===== src/rtl/sdram_line_sched.sv =====
// Single-port SDRAM request scheduler: arbitrates refresh, capture-line writes and
// display-line reads, and owns the capture/display line pointers.
module sdram_line_sched #(
    parameter int LINE_W      = 9,
    parameter int LINES       = 288,
    parameter int LVL_W       = 10,
    parameter int FIFO_HI     = 768,
    parameter int REFR_CYCLES = 1040
) (
    input  logic              i_clk,
    input  logic              i_reset_n,
    input  logic              i_fifo_nempty,
    input  logic [LVL_W-1:0]  i_fifo_level,
    input  logic              i_line_end,
    input  logic              i_cap_vsync,
    input  logic              i_disp_vsync,
    output logic              o_cmd_valid,
    output logic              o_cmd_write,
    output logic              o_cmd_refresh,
    output logic [LINE_W-1:0] o_cmd_line,
    input  logic              i_cmd_ack,
    input  logic              i_cmd_done,
    output logic              o_rd_overrun,
    output logic              o_busy
);

    localparam int                TMR_W     = $clog2(REFR_CYCLES);
    localparam logic [TMR_W-1:0]  TMR_LOAD  = TMR_W'(REFR_CYCLES - 1);
    localparam logic [TMR_W-1:0]  TMR_ONE   = TMR_W'(1);
    localparam logic [TMR_W-1:0]  TMR_ZERO  = TMR_W'(0);
    localparam logic [LINE_W-1:0] LINE_LAST = LINE_W'(LINES - 1);
    localparam logic [LINE_W-1:0] LINE_ONE  = LINE_W'(1);
    localparam logic [LINE_W-1:0] LINE_ZERO = LINE_W'(0);
    localparam logic [LVL_W-1:0]  LVL_HI    = LVL_W'(FIFO_HI);

    typedef enum logic [1:0] {
        ST_IDLE  = 2'd0,
        ST_ISSUE = 2'd1,
        ST_WAIT  = 2'd2
    } state_e;

    function automatic logic [LINE_W-1:0] next_line(input logic [LINE_W-1:0] cur);
        logic [LINE_W-1:0] nxt;
        if (cur == LINE_LAST) begin
            nxt = LINE_ZERO;
        end else begin
            nxt = cur + LINE_ONE;
        end
        return nxt;
    endfunction

    state_e              state_q, state_d;
    logic [TMR_W-1:0]    tmr_q, tmr_d;
    logic                refr_pend_q, refr_pend_d;
    logic                le_s1_q, le_s1_d;
    logic                le_s2_q, le_s2_d;
    logic                rd_pend_q, rd_pend_d;
    logic                overrun_q, overrun_d;
    logic [LINE_W-1:0]   wr_line_q, wr_line_d;
    logic [LINE_W-1:0]   rd_line_q, rd_line_d;
    logic                wr_cancel_q, wr_cancel_d;
    logic                rd_cancel_q, rd_cancel_d;
    logic                cmd_valid_q, cmd_valid_d;
    logic                cmd_write_q, cmd_write_d;
    logic                cmd_refresh_q, cmd_refresh_d;
    logic [LINE_W-1:0]   cmd_line_q, cmd_line_d;
    logic                busy_q, busy_d;

    logic                urgent_s;
    logic                req_any_s;
    logic                launch_s;
    logic                ack_s;
    logic                done_s;
    logic                ack_ref_s;
    logic                ack_rd_s;
    logic                edge_s;
    logic                tmr_hit_s;
    logic                wr_inflight_s;
    logic                rd_inflight_s;
    logic                wr_done_s;
    logic                rd_done_s;
    logic                sel_write_s;
    logic                sel_refresh_s;
    logic [LINE_W-1:0]   sel_line_s;

    // Handshake and request decode shared by the FSM and bookkeeping.
    always_comb begin
        urgent_s      = i_fifo_nempty && (i_fifo_level >= LVL_HI);
        req_any_s     = refr_pend_q || i_fifo_nempty || rd_pend_q;
        launch_s      = (state_q == ST_IDLE) && req_any_s;
        ack_s         = (state_q == ST_ISSUE) && i_cmd_ack;
        done_s        = ((state_q == ST_WAIT) && i_cmd_done) || (ack_s && i_cmd_done);
        ack_ref_s     = ack_s && cmd_refresh_q;
        ack_rd_s      = ack_s && !cmd_write_q && !cmd_refresh_q;
        wr_inflight_s = (state_q != ST_IDLE) && cmd_write_q;
        rd_inflight_s = (state_q != ST_IDLE) && !cmd_write_q && !cmd_refresh_q;
        wr_done_s     = done_s && cmd_write_q;
        rd_done_s     = done_s && !cmd_write_q && !cmd_refresh_q;
        edge_s        = le_s1_q && !le_s2_q;
        tmr_hit_s     = (tmr_q == TMR_ONE);
    end

    // Fixed-priority selection; a vsync on the launch cycle already means line 0.
    always_comb begin
        sel_write_s   = 1'b0;
        sel_refresh_s = 1'b0;
        sel_line_s    = LINE_ZERO;
        if (refr_pend_q) begin
            sel_refresh_s = 1'b1;
        end else if (urgent_s) begin
            sel_write_s = 1'b1;
            sel_line_s  = i_cap_vsync ? LINE_ZERO : wr_line_q;
        end else if (rd_pend_q) begin
            sel_line_s  = i_disp_vsync ? LINE_ZERO : rd_line_q;
        end else if (i_fifo_nempty) begin
            sel_write_s = 1'b1;
            sel_line_s  = i_cap_vsync ? LINE_ZERO : wr_line_q;
        end else begin
            sel_line_s  = LINE_ZERO;
        end
    end

    // FSM state register.
    always_ff @(posedge i_clk or negedge i_reset_n) begin
        if (!i_reset_n) begin
            state_q <= ST_IDLE;
        end else begin
            state_q <= state_d;
        end
    end

    // FSM next-state logic.
    always_comb begin
        state_d = state_q;
        case (state_q)
            ST_IDLE: begin
                if (req_any_s) begin
                    state_d = ST_ISSUE;
                end else begin
                    state_d = ST_IDLE;
                end
            end
            ST_ISSUE: begin
                if (ack_s) begin
                    state_d = i_cmd_done ? ST_IDLE : ST_WAIT;
                end else begin
                    state_d = ST_ISSUE;
                end
            end
            ST_WAIT: begin
                if (i_cmd_done) begin
                    state_d = ST_IDLE;
                end else begin
                    state_d = ST_WAIT;
                end
            end
            default: state_d = ST_IDLE;
        endcase
    end

    // FSM outputs: command fields latched at launch and held for the whole operation.
    always_comb begin
        cmd_valid_d = (state_d == ST_ISSUE);
        busy_d      = (state_d != ST_IDLE);
        if (launch_s) begin
            cmd_write_d   = sel_write_s;
            cmd_refresh_d = sel_refresh_s;
            cmd_line_d    = sel_line_s;
        end else begin
            cmd_write_d   = cmd_write_q;
            cmd_refresh_d = cmd_refresh_q;
            cmd_line_d    = cmd_line_q;
        end
    end

    // Refresh timer, pending flags, line-end edge detect and line pointers.
    always_comb begin
        tmr_d = (tmr_q == TMR_ZERO) ? TMR_LOAD : (tmr_q - TMR_ONE);

        if (ack_ref_s) begin
            refr_pend_d = 1'b0;
        end else if (tmr_hit_s) begin
            refr_pend_d = 1'b1;
        end else begin
            refr_pend_d = refr_pend_q;
        end

        le_s1_d = i_line_end;
        le_s2_d = le_s1_q;

        // A new edge on the ack cycle is a fresh request, not a lost one.
        if (edge_s) begin
            rd_pend_d = 1'b1;
        end else if (ack_rd_s) begin
            rd_pend_d = 1'b0;
        end else begin
            rd_pend_d = rd_pend_q;
        end
        overrun_d = edge_s && rd_pend_q && !ack_rd_s;

        if (launch_s) begin
            wr_cancel_d = 1'b0;
        end else if (i_cap_vsync && wr_inflight_s) begin
            wr_cancel_d = 1'b1;
        end else begin
            wr_cancel_d = wr_cancel_q;
        end

        if (launch_s) begin
            rd_cancel_d = 1'b0;
        end else if (i_disp_vsync && rd_inflight_s) begin
            rd_cancel_d = 1'b1;
        end else begin
            rd_cancel_d = rd_cancel_q;
        end

        if (i_cap_vsync) begin
            wr_line_d = LINE_ZERO;
        end else if (wr_done_s && !wr_cancel_q) begin
            wr_line_d = next_line(wr_line_q);
        end else begin
            wr_line_d = wr_line_q;
        end

        if (i_disp_vsync) begin
            rd_line_d = LINE_ZERO;
        end else if (rd_done_s && !rd_cancel_q) begin
            rd_line_d = next_line(rd_line_q);
        end else begin
            rd_line_d = rd_line_q;
        end
    end

    // Datapath and output registers.
    always_ff @(posedge i_clk or negedge i_reset_n) begin
        if (!i_reset_n) begin
            tmr_q         <= TMR_LOAD;
            refr_pend_q   <= 1'b0;
            le_s1_q       <= 1'b0;
            le_s2_q       <= 1'b0;
            rd_pend_q     <= 1'b0;
            overrun_q     <= 1'b0;
            wr_line_q     <= LINE_ZERO;
            rd_line_q     <= LINE_ZERO;
            wr_cancel_q   <= 1'b0;
            rd_cancel_q   <= 1'b0;
            cmd_valid_q   <= 1'b0;
            cmd_write_q   <= 1'b0;
            cmd_refresh_q <= 1'b0;
            cmd_line_q    <= LINE_ZERO;
            busy_q        <= 1'b0;
        end else begin
            tmr_q         <= tmr_d;
            refr_pend_q   <= refr_pend_d;
            le_s1_q       <= le_s1_d;
            le_s2_q       <= le_s2_d;
            rd_pend_q     <= rd_pend_d;
            overrun_q     <= overrun_d;
            wr_line_q     <= wr_line_d;
            rd_line_q     <= rd_line_d;
            wr_cancel_q   <= wr_cancel_d;
            rd_cancel_q   <= rd_cancel_d;
            cmd_valid_q   <= cmd_valid_d;
            cmd_write_q   <= cmd_write_d;
            cmd_refresh_q <= cmd_refresh_d;
            cmd_line_q    <= cmd_line_d;
            busy_q        <= busy_d;
        end
    end

    assign o_cmd_valid   = cmd_valid_q;
    assign o_cmd_write   = cmd_write_q;
    assign o_cmd_refresh = cmd_refresh_q;
    assign o_cmd_line    = cmd_line_q;
    assign o_rd_overrun  = overrun_q;
    assign o_busy        = busy_q;

endmodule


===== config.mk =====
export PLATFORM = ihp-sg13g2
export DESIGN_NAME = sdram_line_sched
export DESIGN_NICKNAME = d
export VERILOG_FILES = /design/src/rtl/sdram_line_sched.sv
export SDC_FILE = /design/constraint.sdc
export NUM_CORES = 1
export LEC_CHECK = 0
export BUFFER_PORTS_ARGS = -buffer_cell sg13g2_buf_2
export CAP_MARGIN = 5
export CORE_ASPECT_RATIO = 0.5
export CORE_MARGIN = 35
export CORE_UTILIZATION = 55
export DETAILED_ROUTE_END_ITERATION = 10
export GPL_TIMING_DRIVEN = 0
export PLACE_DENSITY = 0.79
export SYNTH_ARGS = -nofsm -noshare
export SYNTH_HDL_FRONTEND = slang
export SYNTH_SLANG_ARGS = --single-unit

===== constraint.sdc =====
create_clock -name i_clk -period 3.3 [get_ports i_clk]
set_clock_uncertainty 0.1 [all_clocks]
set_input_delay 0.495 -clock i_clk [delete_from_list [all_inputs] [get_ports i_clk]]
set_output_delay 0.495 -clock i_clk [all_outputs]
set_load 0.01 [all_outputs]

# --- After elaboration in Yosys (flattened, before gate mapping) ---
# Cells that the tools add are included.
classes:
  add_sub_neg: 3
  reduce_logical: 40
  mux: 30
  magnitude_cmp: 1
  eq_ne: 6
op_table:
  columns: ["op", "count"]
  rows:
  - ["9-bit two-way mux", 12]
  - ["1-bit logical AND", 21]
  - ["9-bit by 1-bit adder with 9-bit output, second input constant", 2]
  - ["9-bit equality test, second input constant", 2]
  - ["2-bit nonzero test", 8]
  - ["1-bit two-way mux", 14]
  - ["11-bit by 1-bit equality test with 1-bit output, second input constant", 1]
  - ["11-bit logical NOT", 1]
  - ["11-bit two-way mux", 1]
  - ["11-bit by 1-bit subtractor with 11-bit output, second input constant", 1]
  - ["10-bit >= comparator, second input constant", 1]
  - ["1-bit logical NOT", 6]
  - ["2-bit case mux with 3 select lines", 1]
  - ["2-bit by 1-bit equality test with 1-bit output, second input constant", 2]
  - ["2-bit two-way mux", 2]
  - ["1-bit logical OR", 3]
  - ["2-bit equality test, second input constant", 1]
  - ["2-bit logical NOT", 1]
word_totals:
  reg_bits: 51
  word_cells: 96
  output_inout_bits: 14

# --- Longest topological paths before layout ---
# Gate-level depths: netlist of run 1.
depth:
  word_depth: 9
  depth_mapped: 6

# --- Worst setup path after synthesis of run 1 ---
# OpenSTA, ideal clock, no wires.
synth_path:
  kind: "input to register"
  startpoint: "in i_cmd_ack"
  endpoint: "reg wr_line_q[3]"
  cell_stages: 6
  t_required_ns: 3.077
  setup_slack_ns: 1.901
  arrival_ns: 1.176
  setup_time_ns: 0.123
  cell_sequence: "nand3b_1 > a21oi_2 > buf_8 > nand4_1 > xor2_1 > nor2_1"
synth_via:
  elab_chain_len: 6
synth_lines:
  columns: ["item", "line", "text"]
  rows:
  - ["start, declared", "21", "input logic i_cmd_ack,"]
  - ["1-bit logical AND", "91", "ack_s = (state_q == ST_ISSUE) && i_cmd_ack;"]
  - ["1-bit logical AND", "92", "done_s = ((state_q == ST_WAIT) && i_cmd_done) || (ack_s && i_cmd_done);"]
  - ["1-bit logical OR", "92", null]
  - ["1-bit logical AND", "97", "wr_done_s = done_s && cmd_write_q;"]
  - ["1-bit logical AND", "219", "end else if (wr_done_s && !wr_cancel_q) begin"]
  - ["2-bit nonzero test (no line)", null, null]
  - ["end signal, assigned", "259", "wr_line_q <= wr_line_d;"]
  - ["end, declared", "59", "logic [LINE_W-1:0] wr_line_q, wr_line_d;"]
# Every way passes these cells.
# A chain may end at the register's enable or synchronous reset.

# --- Worst setup path after layout of run 1 ---
# Same ends and word-level chain as after synthesis.

==> results of run 1 <==
[layout by cell type (no fill, tap or decap), types with 4 or more instances in the layout]
cell,instances
a22oi_1,11
nor3_1,6
buf_1,23
inv_1,14
nand2_1,22
nand4_1,11
o21ai_1,19
nand2b_1,9
xor2_1,14
dfrbpq_1,50
buf_2,23
a21oi_1,9
and2_1,4
nand3_1,8
buf_4,9
nor2_1,27
[worst max-delay path: stages]
cell and delay, ps:
buf_2 60, nand3b_1 220, a21oi_2 200, buf_8 120
buf_1 170, nand4_1 190, xor2_1 130, nor2_1 60
[Yosys cell counts (all sizes together)]
master | count | share of area (%)
and4 | 1 | 0.34
a21o | 3 | 0.90
and2 | 4 | 0.85
buf | 6 | 1.4
nand2b | 9 | 1.9
a22oi | 11 | 2.8
or3 | 1 | 0.30
nor4 | 5 | 1.8
nand3b | 2 | 0.60
inv | 8 | 1.0
or2 | 3 | 0.64
o21ai | 19 | 4.1
xnor2 | 3 | 1.0
nor2 | 27 | 4.6
nand3 | 8 | 1.7
xor2 | 14 | 4.8
nor2b | 3 | 0.64
a21oi | 10 | 2.3
dfrbpq | 50 | 58
nor3 | 7 | 1.7
nand2 | 23 | 4.0
and3 | 3 | 0.90
nand4 | 11 | 2.8
mux2 | 3 | 1.3
[worst min path at each step]
stage / start / endpoint / slack, ps / cells after the start
6_report: le_s1_q / le_s2_q / 110 / 0
3_5_place_dp: le_s1_q / le_s2_q / 100 / 0
4_1_cts: le_s1_q / le_s2_q / 110 / 0
3_3_place_gp: le_s1_q / le_s2_q / 100 / 0
2_1_floorplan: le_s1_q / le_s2_q / 90 / 0
5_1_grt: le_s1_q / le_s2_q / 120 / 0
[final cells by class]
class | instances | area (um^2)
buffer | 6 | 59.88
sequential | 50 | 2449
clock buffer | 9 | 130.6
clock inverter | 6 | 32.66
fill | 336 | 2270
multi-input combinational | 170 | 1696
timing repair buffer | 41 | 339.3
inverter | 8 | 43.55
[sequential cells by signal, indices dropped and copies added (netlist names), 9 cells and up]
name	flops
rd_line_q	9
o_cmd_line	9
wr_line_q	9
tmr_q	11
[kinds of logic after synthesis]
kind of cell	Yosys count
AO/OA/AOI/OAI	43
XOR/XNOR	17
buffers and inverters	14
flip-flops	50
multiplexers	3
AND/OR/NAND/NOR	107
[metrics by stage]
step	total power, mW	util, %	area, um^2	setup slack, ps	cells
global route	1.410	67.67	4752	1635	290
CTS	1.368	67.67	4752	1700	290
finish	1.361	67.67	4752	1679	290
global placement	1.104	63.49	4458	1673	257
floorplan	1.032	-	4249	1901	234
detailed placement	1.133	65.35	4589	1451	275
[where the power goes]
part | switching (mW) | internal, mW
clock network | 0.134 | 0.106
logic | 0.143 | 0.0755
registers | 0.0270 | 0.875
[per-layer routing]
layer	track usage [%]	wire length [um]	vias up
Metal2	9.847	4212	860
Metal1	-	-	970
Metal5	0	44	-
Metal3	6.681	3256	55
Metal4	0	226	2
==> impl_metrics.csv, run 1 <==
group,metric,value,unit
grt,grt_pass1_wl,11760,um
finish,fin_nets,304,
routing,vias,1887,
critical_path,rrSetupSlack,1760,ps
grt,grt_overflow,0,
clock_network,clk_path_buf_depth,2,
synth,synth_comb_area_leader,"simple AND/OR/NAND/NOR gates",
synth,avgSynthCellArea,18.16,um^2
worst_hold_path,hp-class,"reg2reg",
placed_design,gp_congestion,0.4981,
job,cap_violations,0,
sta,tightest_slew,281.4,ps
routing,viasPerCell,6.507,
pwr,leakage,165.9,nW
critical_path,cp_data_arrival_time,1640,ps
clock_network,insertion_delay,240,ps
clock_network,htreeDepth,3,
clock_network,ctsHoldBuffers,0,
sta,relSlewSlack,88.78,%
routing,antenna_left,0,
synth,ys_seq_elements,50,
sta,drv_fanout,0,
synth,synth-simple-area-share,22.80,%
synth,synth_compound_gate_area_share,10.03,%
synth,syn-num-nets,252,
sta,timing.hold.ws,111.4,ps
finish,syn_to_final_growth,11.83,%
critical_path,path_max_fanout,8,
floorplan,die_y,132.2,um
clock_network,cts-root-buf,"buf_4",
sta,fmax,616.9,MHz
grt,grt_use_total,4.060,%
clock_network,cts_tree,"done",
routing,dr.pass1.iters,4,
synth,synth_mux_area_share,1.281,%
critical_path,reg2reg_from,"o_cmd_valid",
pwr,vdd_drop_max,2099,uV
floorplan,fp-row-count,15,
sta,fin_crit,1621,ps
routing,wl,7739,um
floorplan,boundaryPins,32,
placed_design,dp_hpwl,6119,um
floorplan,dieArea,25680,um^2
outcome,status,"finished clean",
clock_network,post_cts_resized,0,
critical_path,r2r.worst_path.cells,7,
finish,antenna_cells,0,
synth,synth_xor_area_share,5.808,%
sta,finalSetupViolations,0,
placed_design,port_buffers,23,
floorplan,die_w,194.3,um
synth,ys_seq_area_share,57.65,%
grt,antenna_found_initial,0,
sta,fin_crit_sh,49.12,%
critical_path,cp_data_required_time,3320,ps
synth,synth_area,4249,um^2
sta,setup_tns,0,ps
grt,grt_pass1_vias,1821,
critical_path,r2r-end,"wr_line_q[3]",
synth,synthCells,234,
pwr,p_per_area,286.4,nW/um^2
critical_path,critPathCapture,"wr_line_q[3]",
critical_path,end_kind,"flip-flop",
finish,drive_gt1_share,13.10,%
floorplan,fp.coreArea,7022,um^2
grt,grt_max_degree,9,
clock_network,clock_sinks,50,
sta,drv_slew,0,
critical_path,crit_path_start_kind,"primary input",
clock_network,cts-buffers-inserted,9,
floorplan,tap_cells,0,
routing,drt_iter0_drc,130,
sta,finalHoldViolCount,0,
routing,drc,0,
floorplan,start_util,60.52,%
clock_network,cts_setup_buffers,0,
synth,synth_cell_type_count,29,
clock_network,path_clk_slew,50,ps
critical_path,worstSetupStartpoint,"i_cmd_ack",
synth,yosysWarnings,1,
critical_path,critPathKind,"in2reg",
routing,avgRoutedWirePerCell,26.69,um
sta,rsz0062_at_grt,"false",
No activity file was read; power rests on OpenSTA's default activity.
==> run 2: changes to the inputs <==
Clock period 3.3 ns to 1.6 ns, I/O delays scaled along.
==> impl_metrics.csv, run 2 (synthesized netlist as in run 1, its figures left out) <==
group,metric,value,unit
clock_network,insertion_delay,240,ps
sta,relSlewSlack,88.22,%
sta,setup_tns,0,ps
clock_network,path_clk_slew,50,ps
grt,grt_use_total,4.056,%
routing,antenna_left,0,
outcome,status,"finished clean",
critical_path,reg2reg_from,"o_cmd_valid",
clock_network,clk_path_buf_depth,2,
grt,grt_overflow,0,
finish,drive_gt1_share,12.97,%
grt,grt_pass1_wl,11750,um
placed_design,port_buffers,23,
finish,seq_area,2449,um^2
placed_design,gp_congestion,0.4981,
job,cap_violations,0,
routing,metal2Wirelength,4240,um
critical_path,path_cells,"nor2_1 -> nand2b_1 -> buf_1 -> buf_1 -> nand2b_1 -> buf_1 -> buf_1 -> o21ai_1",
critical_path,slowest_delay,210,ps
sta,drv_slew,0,
sta,finalHoldViolCount,0,
finish,final_cell_mix,"dfrbpq_1, nor2_1, buf_1",
floorplan,start_util,60.52,%
routing,drc,0,
pwr,vdd_drop_max,3977,uV
floorplan,die_y,132.2,um
worst_hold_path,hp-start,"i_cmd_done",
finish,final_common_cell,"dfrbpq_1",
pwr,p_per_area,588.6,nW/um^2
critical_path,critPathKind,"reg2reg",
sta,rsz0062_at_grt,"false",
critical_path,path_max_fanout,8,
finish,syn_to_final_growth,12.55,%
sta,fin_crit,1452,ps
sta,fin_crit_sh,90.77,%
floorplan,fp-row-count,15,
clock_network,cts_tree,"done",
routing,avgRoutedWirePerCell,26.58,um
routing,dr.pass1.iters,4,
finish,fillers,333,
clock_network,cts-root-buf,"buf_4",
critical_path,worstSetupStartpoint,"o_cmd_valid",
routing,wl_metal4,226,um
routing,drt_iter0_drc,133,
critical_path,path_common_cell,"buf_1",
sta,finalSetupViolations,0,
finish,fin_nets,307,
routing,vias,1868,
floorplan,dieArea,25680,um^2
finish,multi_input_comb_area,1696,um^2
finish,largest_reg_flops,11,
grt,grt_pass1_vias,1821,
grt,antenna_found_initial,0,
pwr,leakage,164.5,nW
floorplan,boundaryPins,32,
routing,wl_metal3,3322,um
floorplan,die_w,194.3,um
sta,fmax,688.6,MHz
floorplan,fp.coreArea,7022,um^2
finish,regMostFlops,"tmr_q",
sta,tightest_slew,295.4,ps
critical_path,end_kind,"flip-flop",
critical_path,worst_path_max_delay_cell,"dfrbpq_1",
placed_design,dp_hpwl,6119,um
critical_path,r2r.worst_path.cells,8,
critical_path,cp.buffers_inverters,4,
critical_path,cp_data_required_time,1600,ps
routing,viasPerCell,6.375,
critical_path,worst-path-stages,8,
critical_path,crit_path_start_kind,"flip-flop",
routing,wl,7788,um
sta,drv_fanout,0,
critical_path,cp_data_arrival_time,1450,ps
finish,antenna_cells,0,
worst_hold_path,holdPathStages,2,
critical_path,cp_top_family,"buffers and inverters",
floorplan,tap_cells,0,
clock_network,cts-buffers-inserted,9,
worst_hold_path,hp-class,"in2reg",
clock_network,clock_sinks,50,
grt,grt_max_degree,9,
clock_network,htreeDepth,3,
pwr,total_power,2.815,mW
==> run 2: area by class of cell <==
class,instances,area share (%)
flip-flops and latches,50,51.21
multi-input cells,170,35.47
repair buffers,44,7.739
clock buffers,9,2.731
plain buffers,6,1.252
inverters,8,0.9105
clock inverters,6,0.6829
==> run 2: worst paths after layout <==
check | endpoint | slack [ps]
worst max-delay path | o_cmd_line[1] | 150
worst min-delay path | state_q[1] | 60
worst max register to register | o_cmd_line[1] | 150
worst min register to register | le_s2_q | 110
max in group asynchronous | o_cmd_line[1] | 910
min in group asynchronous | rd_pend_q | 340
==> run 2: worst reg2reg max path, stage delays in order, from the launching register on <==
cell      delay, ps
dfrbpq_1        210
nor2_1          150
nand2b_1         80
buf_1           100
buf_1           150
nand2b_1        110
buf_1           100
buf_1           180
o21ai_1         140
==> run 2: stage by stage <==
stage | cell area [um^2] | hold slack (ps) | setup WS, ps | instances | util, %
6_report | 4783 | 59.47 | 147.7 | 293 | 68.11
5_1_grt | 4783 | 41.05 | 37.78 | 293 | 68.11
4_1_cts | 4768 | 47.43 | 66.91 | 291 | 67.91
3_5_place_dp | 4589 | 101.9 | 5.648 | 275 | 65.35
3_3_place_gp | 4458 | 100.7 | 228.3 | 257 | 63.49
2_1_floorplan | 4249 | 93.32 | 444.5 | 234 | -
==> run 2: repair_timing <==
action,4_1_cts,5_1_grt
endpoints found under the hold margin,1,0
gates resized for setup,0,0
setup buffers,0,2
hold buffers,1,0
setup endpoints to repair,0,3
==> run 2: power breakdown <==
part | total [mW] | switching [mW] | internal, mW
logic | 0.462 | 0.301 | 0.161
clock network | 0.494 | 0.276 | 0.219
registers | 1.86 | 0.0547 | 1.80
total | 2.82 | 0.631 | 2.18
==> run 2: layer usage <==
| metal | vias to the layer above | GRT usage [%] | share of wire (%) |
|---|---|---|---|
| Metal5 | - | 0 | 0 |
| Metal2 | 849 | 9.847 | 54 |
| Metal4 | 0 | 0 | 2.9 |
| Metal1 | 974 | - | - |
| Metal3 | 45 | 6.668 | 43 |
==> run 3: changes to the inputs <==
Settings changed: CORE_UTILIZATION 55 to 40, CTS_CLUSTER_SIZE from default to 6, PLACE_DENSITY 0.79 to default.
==> impl_metrics.csv, run 3 (synthesized netlist as in run 1, its figures left out) <==
group,metric,value,unit
outcome,status,"finished clean",
floorplan,die_y,142.9,um
grt,grt_use_total,3.376,%
clock_network,path_clk_slew,30,ps
pwr,p_per_area,633.8,nW/um^2
clock_network,cts_setup_buffers,0,
finish,instances_no_fill,289,
grt,grt_max_degree,9,
sta,rsz0062_at_grt,"false",
routing,vias,1878,
floorplan,fp-row-count,18,
placed_design,place_ws,35.17,ps
pwr,switching_share,21.78,%
sta,relSlewSlack,88.76,%
critical_path,path_max_fanout,8,
clock_network,htreeDepth,3,
critical_path,path_cells,"nand3b_1 -> a21oi_2 -> buf_8 -> buf_1 -> nand4_1 -> xor2_1 -> nor2_1",
job,cap_violations,0,
finish,antenna_cells,0,
routing,viasPerCell,6.498,
routing,dr.pass1.iters,4,
finish,final_common_cell,"dfrbpq_1",
sta,finalHoldViolCount,0,
clock_network,insertion_delay,180,ps
floorplan,tap_cells,0,
placed_design,gp_congestion,0.4684,
critical_path,cp.buffers_inverters,2,
clock_network,post_cts_resized,0,
worst_hold_path,hp-start,"i_line_end",
sta,fin_crit,1502,ps
clock_network,ctsHoldBuffers,0,
placed_design,dp_hpwl,6002,um
critical_path,cp_data_arrival_time,1460,ps
floorplan,die_w,215.8,um
floorplan,boundaryPins,32,
pwr,power.share.clock,24.1,%
sta,drv_fanout,0,
finish,final_cell_mix,"dfrbpq_1, nor2_1, buf_2",
critical_path,worst_path_max_delay_cell,"nand3b_1",
clock_network,cts_tree,"done",
grt,grt_pass1_wl,11920,um
grt,grt_pass1_vias,1867,
floorplan,dieArea,30830,um^2
placed_design,port_buffers,23,
placed_design,dpl-instance-area,4581,um^2
finish,multi_input_comb_area,1696,um^2
placed_design,place_inst,274,
critical_path,slowest_delay,230,ps
pwr,intPower,2.392,mW
finish,fillers,590,
critical_path,end_kind,"flip-flop",
critical_path,crit_path_start_kind,"flip-flop",
grt,grt_overflow,0,
clock_network,clock_sinks,50,
finish,final_area,4826,um^2
finish,fin_util,48.77,%
finish,largest_reg_flops,11,
critical_path,cp_top_family,"simple AND/OR/NAND/NOR gates",
routing,drc,0,
sta,setup_ws,97.66,ps
worst_hold_path,hp-class,"in2reg",
sta,finalSetupViolations,0,
sta,fmax,665.6,MHz
sta,fin_crit_sh,93.90,%
critical_path,cp_data_required_time,1560,ps
grt,antenna_found_initial,0,
critical_path,worstSetupStartpoint,"o_cmd_valid",
sta,tightest_slew,281.9,ps
pwr,vdd_drop_max,10130,uV
finish,drive_gt1_share,13.15,%
clock_network,clk_path_buf_depth,2,
pwr,pwr-share-comb,14.7,%
pwr,p_sw,666.2,uW
floorplan,fp.coreArea,9896,um^2
routing,drt_iter0_drc,98,
clock_network,cts-root-buf,"buf_8",
routing,antenna_left,0,
critical_path,reg2reg_from,"o_cmd_valid",
critical_path,critPathKind,"reg2reg",
routing,avgRoutedWirePerCell,26.78,um
sta,drv_slew,0,
floorplan,start_util,42.94,%
finish,fin_nets,303,
finish,seq_area,2449,um^2
routing,wl,7740,um
pwr,leakage,335.1,nW
clock_network,cts-buffers-inserted,9,
pwr,power.share.sequential,61.2,%
finish,syn_to_final_growth,13.58,%
sta,setup_tns,0,ps
finish,regMostFlops,"tmr_q",
-- run 3: worst reg2reg max path: cells and delay by family, from the launching register on --
family          cells  stage delay [ps]
xor+xnor            1              130
buf+inv             2              300
flops               1              220
compound gates      1              190
simple gates        3              450
-- run 3: stage by stage --
step	hold slack [ps]	power (mW)
2_1_floorplan	93.32	2.128
3_3_place_gp	103.9	2.288
3_5_place_dp	106.3	2.339
4_1_cts	44.37	3.073
5_1_grt	35.44	3.162
6_report	52.06	3.059
-- run 3: routing by layer --
metal	routed length [um]	vias to the layer above	part of all wire, %	GRT usage [%]
Metal5	0	-	0	0
Metal4	180	0	2.3	0
Metal3	3436	35	44	5.556
Metal2	4123	876	53	8.233
Metal1	-	967	-	-
-- run 3: power groups by stage --
stage / Clock (mW) / Sequential [mW] / Combinational (mW)
5_1_grt: 0.787 / 1.88 / 0.497
3_5_place_dp: 0 / 1.89 / 0.454
2_1_floorplan: 0 / 1.88 / 0.245
3_3_place_gp: 0 / 1.88 / 0.409
4_1_cts: 0.749 / 1.87 / 0.454
6_report: 0.737 / 1.87 / 0.451
-- run 3: area by class of cell --
class	instances	share of cell area, %
Sequential cell	50	50.75
Multi-Input combinational cell	170	35.15
Timing Repair Buffer	40	6.880
Clock buffer	9	4.399
Buffer	6	1.241
Inverter	8	0.9023
Clock inverter	6	0.6767
-- run 3: path summary, 6_finish.rpt --
kind / end / slack, ps / depth (start not counted)
worst min register to register: le_s2_q / 120 / 0
worst min-delay path: le_s1_q / 50 / 1
worst max register to register: wr_line_q[3] / 100 / 7
worst max-delay path: wr_line_q[3] / 100 / 7
max in group asynchronous: wr_cancel_q / 840 / 3
min in group asynchronous: rd_pend_q / 250 / 2
